### src/rtl/alu_seq_ctrl.sv
// Multi-cycle fetch/decode/execute sequencer for the 8-bit ALU/accumulator/carry datapath.
// Each instruction takes FETCH, DECODE and EXEC, one clock each; the datapath enables pulse in EXEC only.
module alu_seq_ctrl #(
  parameter int unsigned PC_W        = 8,
  parameter int unsigned DATA_W      = 8,
  parameter int unsigned RESET_PC    = 0,
  parameter bit          ILLEGAL_HLT = 1'b0
) (
  input  logic              clk,
  input  logic              Reset,
  input  logic              run,
  output logic [PC_W-1:0]   imem_addr,
  input  logic [11:0]       imem_rdata,
  input  logic [DATA_W-1:0] A_q,
  input  logic              CY_q,
  output logic [2:0]        ALUCode,
  output logic [DATA_W-1:0] R,
  output logic              Ci,
  output logic              A_CE,
  output logic              CY_CE,
  output logic              busy,
  output logic              halted,
  output logic              illegal
);

  // The state register is a named enum so checkers can bind to it directly.
  typedef enum logic [2:0] {
    S_IDLE   = 3'd0,
    S_FETCH  = 3'd1,
    S_DECODE = 3'd2,
    S_EXEC   = 3'd3,
    S_HALT   = 3'd4
  } state_t;

  state_t          state;
  state_t          state_next;
  logic [PC_W-1:0] pc;
  logic [PC_W-1:0] pc_next;
  logic [11:0]     ir;
  logic [3:0]      op;
  logic [7:0]      imm;
  logic            is_alu;
  logic            is_ill;
  logic            taken;
  logic            illegal_q;

  assign op     = ir[11:8];
  assign imm    = ir[7:0];
  assign is_alu = ~op[3];
  assign is_ill = (op == 4'hD) || (op == 4'hE);

  // Branch flags come straight from the datapath, so they reflect earlier instructions only.
  always_comb begin
    taken = 1'b0;
    case (op)
      4'h8:    taken = 1'b1;
      4'h9:    taken = CY_q;
      4'hA:    taken = ~CY_q;
      4'hB:    taken = (A_q == '0);
      default: taken = 1'b0;
    endcase
    pc_next = taken ? PC_W'(imm) : pc + PC_W'(1);
  end

  always_ff @(posedge clk or posedge Reset) begin
    if (Reset) begin
      state <= S_IDLE;
    end else begin
      state <= state_next;
    end
  end

  // IR is loaded as DECODE ends, when the synchronous ROM data for the FETCH address is valid.
  always_ff @(posedge clk or posedge Reset) begin
    if (Reset) begin
      pc        <= PC_W'(RESET_PC);
      ir        <= 12'hC00;
      illegal_q <= 1'b0;
    end else begin
      if (state == S_DECODE) begin
        ir <= imem_rdata;
        if ((imem_rdata[11:8] == 4'hD) || (imem_rdata[11:8] == 4'hE)) begin
          illegal_q <= 1'b1;
        end
      end
      if (state == S_EXEC) begin
        pc <= pc_next;
      end
    end
  end

  always_comb begin
    state_next = state;
    case (state)
      S_IDLE:   state_next = run ? S_FETCH : S_IDLE;
      S_FETCH:  state_next = S_DECODE;
      S_DECODE: state_next = S_EXEC;
      S_EXEC: begin
        if ((op == 4'hF) || (ILLEGAL_HLT && is_ill)) begin
          state_next = S_HALT;
        end else if (run) begin
          state_next = S_FETCH;
        end else begin
          state_next = S_IDLE;
        end
      end
      S_HALT:   state_next = S_HALT;
      default:  state_next = S_IDLE;
    endcase
  end

  // Enables depend on state alone, so an asynchronous Reset kills an EXEC pulse at once.
  always_comb begin
    imem_addr = pc;
    ALUCode   = is_alu ? op[2:0] : 3'd0;
    R         = DATA_W'(imm);
    Ci        = CY_q;
    A_CE      = 1'b0;
    CY_CE     = 1'b0;
    busy      = 1'b0;
    halted    = 1'b0;
    illegal   = illegal_q;
    case (state)
      S_FETCH, S_DECODE: busy = 1'b1;
      S_EXEC: begin
        busy  = 1'b1;
        A_CE  = is_alu;
        CY_CE = is_alu;
      end
      S_HALT:  halted = 1'b1;
      default: busy = 1'b0;
    endcase
  end

endmodule

### config.mk
export PLATFORM = asap7
export DESIGN_NAME = alu_seq_ctrl
export DESIGN_NICKNAME = d
export VERILOG_FILES = /design/src/rtl/alu_seq_ctrl.sv
export SDC_FILE = /design/constraint.sdc
export NUM_CORES = 1
export LEC_CHECK = 0
export ABC_AREA = 1
export BUFFER_PORTS_ARGS = -buffer_cell BUFx2_ASAP7_75t_R
export CAP_MARGIN = 20
export CORE_UTILIZATION = 45
export CORNER = WC
export CTS_CLUSTER_SIZE = 40
export DETAILED_ROUTE_END_ITERATION = 8
export GPL_TIMING_DRIVEN = 0
export PLACE_DENSITY = 0.68
export SYNTH_ARGS = -nofsm -noshare
export SYNTH_HDL_FRONTEND = slang
export SYNTH_SLANG_ARGS = --single-unit
export TNS_END_PERCENT = 10
### constraint.sdc
# times in ps, capacitances in fF
create_clock -name clk -period 515 [get_ports clk]
set_input_delay 77.25 -clock clk [delete_from_list [all_inputs] [get_ports clk]]
set_output_delay 77.25 -clock clk [all_outputs]
set_load 0.5 [all_outputs]
; Yosys cells after proc, flatten, opt, wreduce, memory -nomap -nowiden
; Index checks and enable logic that the tools add are counted.
[word_totals]
reg_bits = 24
in_bits = 24
out_inout_bits = 25
elab_cells = 32
[classes]
addsub = 1
n_eq_ne = 11
n_mux = 9
bitwise = 2
n_reduce_logical = 5
[ops]
columns = op, count
row1 = "4-bit == test, second input constant", 7
row2 = 3-bit case mux with 5 select lines, 1
row3 = "8-bit by 1-bit adder with 8-bit output, second input constant", 1
row4 = 8-bit logical NOT, 1
row5 = 8-bit 2-to-1 mux, 1
row6 = "3-bit by 2-bit == test with 1-bit output, second input constant", 2
row7 = 3-bit 2-to-1 mux, 2
row8 = 1-bit 2-to-1 mux, 4
row9 = 1-bit case mux with 4 select lines, 1
row10 = "3-bit by 1-bit == test with 1-bit output, second input constant", 1
row11 = "3-bit == test, second input constant", 1
row12 = 3-bit logical NOT, 1
row13 = 3-bit OR reduction, 1
row14 = 1-bit NOT, 2
row15 = 2-bit AND reduction, 1
row16 = 1-bit logical OR, 1

; Logic depth before layout (Yosys ltp)
; Gate-level depths: netlist (run 1).
[depth]
depth_word = 3
depth_mapped = 7

; Worst setup path after synthesis (run 1)
; No wires, ideal clock.
[synth_timing]
path_kind = reg2out
startpoint = register state[1]
endpoint = output port CY_CE
arrival_ps = 267.0
required_time_ps = 437.8
slack_ps = 170.7
path_stages_with_launch = 5
path_buffers = 1
path_cell_list = DFFASRHQNx1 > OR2x2 > NOR2x2 > AND2x2 > BUFx2
[synth_via]
elab_chain_cells = 2
[synth_lines]
columns = item, line
row1 = "start, declared", 35  ; state_t state;
row2 = "start signal, assigned", 69  ; state <= state_next;
row3 = 3-bit by 2-bit == test with 1-bit output, --
row4 = 1-bit 2-to-1 mux, --
row5 = "end, declared", 20  ; output logic CY_CE,
; Every way passes these cells.

; Final worst setup path (run 1)
[layout_timing]
startpoint = register state[1]
endpoint = output port CY_CE
[layout_via]
elab_chain_cells = 2
[layout_lines]
columns = item, line
row1 = 3-bit by 2-bit == test with 1-bit output, 123  ; case (state)
row2 = 1-bit 2-to-1 mux, 123
; Every way passes these cells.

==> results of run 1 <==
[worst paths after layout]
kind	from	endpoint	slack, ps	depth (start not counted)
max	state[1]	CY_CE	34	5
min	Reset	state[1]	8	2
max reg2reg	ir[8]	imem_addr[5]	144	7
min reg2reg	illegal	illegal	97	2
max in group asynchronous	Reset	ir[1]	415	3
min in group clk	imem_rdata[3]	ir[3]	22	2
[per-layer routing]
layer	up-vias	global-route usage	part of all wire
M3	97	0.1207	0.47
M2	842	0.1386	0.38
M4	32	0.02155	0.087
M7	-	0	0
M1	660	-	-
M5	0	0.02903	0.058
M6	0	0	0
[cell type report]
type / count / area, um^2 / area share
Sequential cell: 24 / 9.098 / 0.3075
Multi-Input combinational cell: 106 / 11.24 / 0.3800
Buffer: 14 / 1.196 / 0.04041
Clock buffer: 4 / 0.3937 / 0.01331
Tie cell: 24 / 1.050 / 0.03549
Tap cell: 52 / 1.516 / 0.05126
Inverter: 30 / 1.443 / 0.04879
Timing Repair Buffer: 49 / 3.645 / 0.1232
[power by group through the flow]
stage	logic [uW]	registers, uW	clock network (uW)
2_1_floorplan	147	94.6	0
3_3_place_gp	185	96.1	0
3_5_place_dp	186	96.4	0
4_1_cts	187	95.0	23.8
5_1_grt	196	96.4	24.6
6_report	184	94.8	23.4
[state kept, by name, summed over array words and instances, names as in the netlist]
register / flops
ir: 12
state: 3
illegal: 1
imem_addr: 8
[cell families (layout without fill, tap and decap cells)]
group,count (synthesis),after routing,synth area share
other,1,24,0.001901
XOR/XNOR,2,2,0.01458
buffers and inverters,44,97,0.1141
AND/OR/NAND/NOR,61,61,0.2712
flip-flops,24,24,0.3954
AO/OA/AOI/OAI,43,43,0.2028
[per-stage QoR]
step | std cells | hold slack [ps] | worst slack [ps] | util
after floorplan | 198 | 85.31 | 170.7 | -
after global placement | 298 | 98.38 | 128.8 | 0.5846
after detailed placement | 299 | 98.43 | 125.8 | 0.5878
after CTS | 303 | 7.938 | 29.70 | 0.5957
after global routing | 303 | 7.141 | 16.44 | 0.5957
final | 303 | 8.298 | 33.69 | 0.5957
[layout by cell type (no fill, tap or decap), drive strengths merged]
cell        n
OA21       15
AND4        1
TIEHI      24
OR2         1
BUF        67
XNOR2       1
AND2        4
INV        30
NAND2      22
NOR2       22
XOR2        1
AND3        3
NAND3       2
AOI21       8
OR3         1
AO21        5
OAI21      15
DFFASRHQN  24
NOR3        5
==> flow_metrics.tcl, run 1 <==
set metrics [dict create \
    synth.top_cell.area_share 0.3954 \
    outcome "complete, no violations" \
    cts.repair.resized 0 \
    postSynth.asyncResetShare 1.000 \
    worstSetupEndpointType "primary output" \
    chipWidth_um 9.150 \
    initialDrtViolationCount 11 \
    postCtsHoldBufs 0 \
    syn_to_final_growth_pct 28.58 \
    min_path_type "in2async" \
    synthCells 175 \
    clkPwrFrac 0.077 \
    finalSetupViolations 0 \
    worst-endpoint-arrival_ps 404 \
    wl_m4_um 36 \
    slew_headroom 0.6834 \
    ys.warnings.count 1 \
    max_stage_delay_ps 119 \
    p_sw_uw 127.5 \
    max-vdd-ir-drop_v 0.002729 \
    drc 0 \
    synth_seq_cells 24 \
    cts_buffers 3 \
    fill_cells 295 \
    hold_viol 0 \
    fin_crit_ps 481.3 \
    netlist_area_um2 23.01 \
    ys_seq_area_frac 0.3954 \
    routedWlPerCell_um 1.373 \
    final.setup.tns_ps 0 \
    viasPerCell 5.383 \
    cts_tree "built" \
    post_dp_cell_area_um2 29.19 \
    die_area_um2 83.72 \
    synth_commonest_cells "DFFASRHQNx1, INVx1, NAND2x1, NOR2x1" \
    rsz0062_at_grt "no" \
    portBuffers 48 \
    cts_setup_buffers 0 \
    ys_types 27 \
    avgSynthCellArea_um2 0.1315 \
    cts_max_level 1 \
    fin_crit_sh 0.9346 \
    core_area_um2 49.66 \
    antenna_cells 0 \
    drv_slew 0 \
    dpl.hpwl_um 341.5 \
    start_util 0.4633 \
    cp_common_cell "BUFx2" \
    cp-start-kind "flip-flop" \
    grt_pass1_vias 1569 \
    fin_skew_ps 5.350 \
    chipHeight_um 9.150 \
    yosys.area.top_type "DFFASRHQNx1" \
    routed_wl_um 416 \
    wl_m2_um 157 \
    clock_path_buffers 2 \
    cp_data_required_time_ps 438 \
    cp_slowest_cell "DFFASRHQNx1" \
    gp_congestion 0.5150 \
    leakagePower_uw 0.2650 \
    nets 276 \
    groute.usage.overall 0.06331 \
    grt_pass1_wl_um 681 \
    worst_pin_slew_ps 101.3 \
    swShare 0.4215 \
    crit_family "simple AND/OR/NAND/NOR gates" \
    rows 26 \
    vias 1631 \
    grt_max_degree 14 \
    drive_gt1_frac 0.4064 \
    ys_top_cells_by_area "DFFASRHQNx1, NAND2x1, NOR2x1, OAI21x1, OA21x2" \
    first_pass_iters 3 \
    fmax_ghz 2.078 \
    cp.buffers_inverters 2 \
    wl_m3_um 197 \
    root_buffer "BUFx2" \
    crit_type "reg2out" \
    power_density_nw_per_um2 10230 \
    grt_overflow_total 0 \
    cp_cell_sequence "OR2x2, NOR2x2, AND2x2, BUFx2, BUFx2" \
    drv_cap 0 \
    postRouteAntennaNets 0 \
    seqPwrFrac 0.313 \
    stdcell_area_um2 29.58 \
    ios 49 \
    p_int_uw 174.8 \
    cp_max_fo 10 \
    clk_latency_ps 74 \
    clk_pin_slew_ps 64 \
    cts.sinks 24 \
    power_uw 302.5 \
    share_comb_of_total_power 0.609 \
    synth-main-ff-cell "DFFASRHQNx1" \
]
Note: power is estimated with default switching activity, not from simulation.
==> run 2, diff against run 1 <==
--- a/config.mk
+++ b/config.mk
@@ -16,2 +16,3 @@
 export PLACE_DENSITY = 0.68
+export SLEW_MARGIN = 20
 export SYNTH_ARGS = -nofsm -noshare
==> constraint.sdc (replaced) <==
# times in ps, capacitances in fF
create_clock -name clk -period 515 [get_ports clk]
set_input_delay 51.5 -clock clk [delete_from_list [all_inputs] [get_ports clk]]
set_output_delay 51.5 -clock clk [all_outputs]
set_load 0.5 [all_outputs]
==> flow_metrics.tcl, run 2 (synthesized netlist as in run 1, its figures left out) <==
set metrics [dict create \
    outcome "complete, no violations" \
    antenna_cells 0 \
    clk_pin_slew_ps 64 \
    dpl.hpwl_um 341.5 \
    fin_crit_ps 455.5 \
    min-delay-start "imem_rdata[8]" \
    grt_max_degree 14 \
    syn_to_final_growth_pct 31.75 \
    slew_headroom 0.6828 \
    layout_commonest_cell "BUFx2" \
    start_util 0.4633 \
    routed_wl_um 419 \
    holdPathEnd "ir[8]" \
    drive_gt1_frac 0.4291 \
    portBuffers 48 \
    cp_data_required_time_ps 464 \
    clk_latency_ps 74 \
    root_buffer "BUFx2" \
    cp_common_cell "BUFx2" \
    initialDrtViolationCount 15 \
    drv_cap 0 \
    cp_slowest_cell "DFFASRHQNx1" \
    crit_family "simple AND/OR/NAND/NOR gates" \
    die_area_um2 83.72 \
    fin_crit_sh 0.8845 \
    fill_cells 292 \
    reg2regPathDepth 7 \
    chipWidth_um 9.150 \
    cts.sinks 24 \
    max-vdd-ir-drop_v 0.002732 \
    nets 286 \
    final.setup.tns_ps 0 \
    grt_overflow_total 0 \
    cp-start-kind "flip-flop" \
    cp_max_fo 10 \
    most-common-layout-cells "BUFx2, DFFASRHQNx1, TIEHIx1" \
    startpoint "state[1]" \
    hold-worst-slack_ps 4.212 \
    groute.usage.overall 0.06424 \
    grt_pass1_wl_um 693 \
    power_density_nw_per_um2 10010 \
    grt_pass1_vias 1606 \
    postRouteAntennaNets 0 \
    fin_skew_ps 5.361 \
    r2r_slack_ps 144 \
    cts_buffers 3 \
    largest_reg_flops 12 \
    regMostFlops "ir" \
    cts_max_level 1 \
    fmax_ghz 2.195 \
    cp_cell_sequence "OR2x2, NOR2x2, AND2x2, BUFx2, BUFx2" \
    chipHeight_um 9.150 \
    cts.repair.resized 0 \
    holdPathStages 2 \
    vias 1671 \
    finalSetupViolations 0 \
    crit_type "reg2out" \
    rsz0062_at_grt "no" \
    cts_tree "built" \
    cp.buffers_inverters 2 \
    routedWlPerCell_um 1.339 \
    core_area_um2 49.66 \
    gp_congestion 0.5150 \
    leakagePower_uw 0.2744 \
    rows 26 \
    min_path_type "in2reg" \
    max_stage_delay_ps 119 \
    clock_path_buffers 2 \
    ios 49 \
    r2r-end "imem_addr[5]" \
    worst-endpoint-arrival_ps 404 \
    drc 0 \
    hold_viol 0 \
    worstSetupEndpointType "primary output" \
    rr_startpoint "ir[8]" \
    first_pass_iters 3 \
    worst_pin_slew_ps 101.5 \
    drv_slew 0 \
    viasPerCell 5.339 \
]
[run 2: layout make-up]
class,count,area (um^2),share of cell area
multi-input cells,106,11.24,0.3709
flip-flops and latches,24,9.098,0.3001
repair buffers,59,4.374,0.1443
well taps,52,1.516,0.05002
inverters,30,1.443,0.04762
plain buffers,14,1.196,0.03944
tie cells,24,1.050,0.03463
clock buffers,4,0.3937,0.01299
[run 2: per-layer routing]
layer | vias up | part of all wire | global-route usage | routed length [um]
M1 | 680 | - | - | -
M3 | 99 | 0.47 | 0.1233 | 199
M4 | 34 | 0.081 | 0.01916 | 34
M7 | - | 0 | 0 | 0
M5 | 0 | 0.060 | 0.03003 | 25
M2 | 858 | 0.38 | 0.1417 | 160
M6 | 0 | 0 | 0 | 0
[run 2: power by group]
group          switching (uW)  internal (uW)
logic                    94.5           90.6
clock network            13.6           9.84
registers                19.7           75.0
[run 2: what timing repair did]
item	4_1_cts	5_1_grt
hold buffers	10	0
setup endpoints to repair	0	0
setup buffers	0	0
endpoints found under the hold margin	21	0
[run 2: through the flow]
step	cells	util	worst slack, ps	power [uW]	area [um^2]
final	313	0.6104	59.46	303.5	30.31
after detailed placement	299	0.5878	150.5	282.3	29.19
after global routing	313	0.6104	42.19	317.7	30.31
after global placement	298	0.5846	151.2	281.4	29.03
after floorplan	198	-	173.8	241.6	24.01
after CTS	313	0.6104	55.45	306.3	30.31
[run 2: how the worst max path moves through the flow]
stage | end | slack [ps] | depth (start not counted)
2_1_floorplan | imem_addr[5] | 174 | 7
4_1_cts | CY_CE | 55 | 5
5_1_grt | CY_CE | 42 | 5
3_5_place_dp | imem_addr[5] | 150 | 7
3_3_place_gp | imem_addr[5] | 151 | 7
6_report | CY_CE | 59 | 5
==> run 3, diff against run 2 <==
- CORE_UTILIZATION: 45 -> 31
- PLACE_DENSITY: 0.68 -> 0.5
==> flow_metrics.tcl, run 3 (synthesized netlist as in run 1, its figures left out) <==
set metrics [dict create \
    outcome "complete, no violations" \
    startpoint "state[1]" \
    cts_setup_buffers 0 \
    cp_cell_sequence "OR2x2, NOR2x2, AND2x2, BUFx2, BUFx2" \
    rsz0062_at_grt "no" \
    cts.sinks 24 \
    chipWidth_um 10.61 \
    cp-start-kind "flip-flop" \
    cts_tree "built" \
    drive_gt1_frac 0.4269 \
    r2r_slack_ps 145 \
    grt_pass1_vias 1639 \
    grt_pass1_wl_um 723 \
    power_density_nw_per_um2 9781 \
    final.setup.tns_ps 0 \
    clock_path_buffers 2 \
    portBuffers 48 \
    cp_common_cell "BUFx2" \
    cp_data_required_time_ps 464 \
    routed_wl_um 442 \
    drc 0 \
    finalSetupViolations 0 \
    fmax_ghz 2.206 \
    fin_util 0.4242 \
    hold-worst-slack_ps 5.411 \
    initialDrtViolationCount 26 \
    max_stage_delay_ps 118 \
    crit_type "reg2out" \
    die_area_um2 112.7 \
    most-common-layout-cells "BUFx2, DFFASRHQNx1, TIEHIx1" \
    crit_end "CY_CE" \
    cts.repair.resized 0 \
    routedWlPerCell_um 1.373 \
    dpl.hpwl_um 362.3 \
    rr_startpoint "ir[8]" \
    gp_congestion 0.5174 \
    cts_max_level 1 \
    core_area_um2 71.86 \
    grt_max_degree 16 \
    start_util 0.3201 \
    regMostFlops "ir" \
    rows 31 \
    fin_crit_ps 453.2 \
    groute.usage.overall 0.05051 \
    antenna_cells 0 \
    hold_viol 0 \
    grt_overflow_total 0 \
    drv_slew 0 \
    slew_headroom 0.6840 \
    chipHeight_um 10.61 \
    leakagePower_uw 0.2726 \
    r2r-end "imem_addr[5]" \
    postRouteAntennaNets 0 \
    fin_skew_ps 3.973 \
    first_pass_iters 2 \
    root_buffer "BUFx2" \
    ios 49 \
    clk_latency_ps 72 \
    worst_pin_slew_ps 101.1 \
    reg2regPathDepth 7 \
    viasPerCell 5.155 \
    clk_pin_slew_ps 66 \
    syn_to_final_growth_pct 32.51 \
    cp_max_fo 10 \
    cp_slowest_cell "DFFASRHQNx1" \
    min_path_type "in2async" \
    fin_crit_sh 0.8800 \
    postCtsHoldBufs 9 \
    vias 1660 \
    worstSetupEndpointType "primary output" \
    nets 286 \
    max-vdd-ir-drop_v 0.001771 \
    layout_commonest_cell "BUFx2" \
    worst-endpoint-arrival_ps 402 \
    drv_cap 0 \
    largest_reg_flops 12 \
    cts_buffers 3 \
]
[run 3: area by class of cell]
| class | count | area, um^2 |
|---|---|---|
| fillers | 443 | 41.38 |
| multi-input cells | 106 | 11.24 |
| flip-flops and latches | 24 | 9.098 |
| repair buffers | 59 | 4.432 |
| well taps | 62 | 1.808 |
| inverters | 30 | 1.443 |
| plain buffers | 14 | 1.196 |
| tie cells | 24 | 1.050 |
| clock buffers | 3 | 0.2187 |
[run 3: worst min path at each step]
stage / start / to / slack, ps
after floorplan: run / state[0] / 60
after global placement: run / state[0] / 90
after detailed placement: Reset / imem_addr[0] / 75
after CTS: imem_rdata[0] / ir[0] / 0.3
after global routing: imem_rdata[9] / ir[9] / 2
final: Reset / ir[7] / 5
[run 3: stage by stage]
step / worst slack, ps / power (uW) / cell area [um^2] / std cells
4_1_cts: 57.40 / 302.4 / 30.41 / 321
5_1_grt: 43.59 / 313.7 / 30.49 / 322
3_3_place_gp: 148.3 / 283.4 / 29.32 / 308
3_5_place_dp: 146.8 / 283.8 / 29.54 / 309
2_1_floorplan: 173.8 / 241.6 / 24.01 / 198
6_report: 61.78 / 298.2 / 30.49 / 322
[run 3: critical path: cells and delay by family (launching register included)]
family | cells | cell delay [ps]
buf+inv | 2 | 51
flops | 1 | 118
simple gates | 3 | 161
[run 3: power breakdown]
group          switching [uW]  internal (uW)
combinational            94.3           90.8
sequential               19.9           75.0
clock                    13.1           4.75
[run 3: layer usage]
layer / routed length, um / vias to the layer above / global-route usage
M1: - / 679 / -
M2: 188 / 883 / 0.1117
M3: 197 / 68 / 0.09682
M4: 27 / 30 / 0.01597
M5: 29 / 0 / 0.02303
M6: 0 / 0 / 0
M7: 0 / - / 0
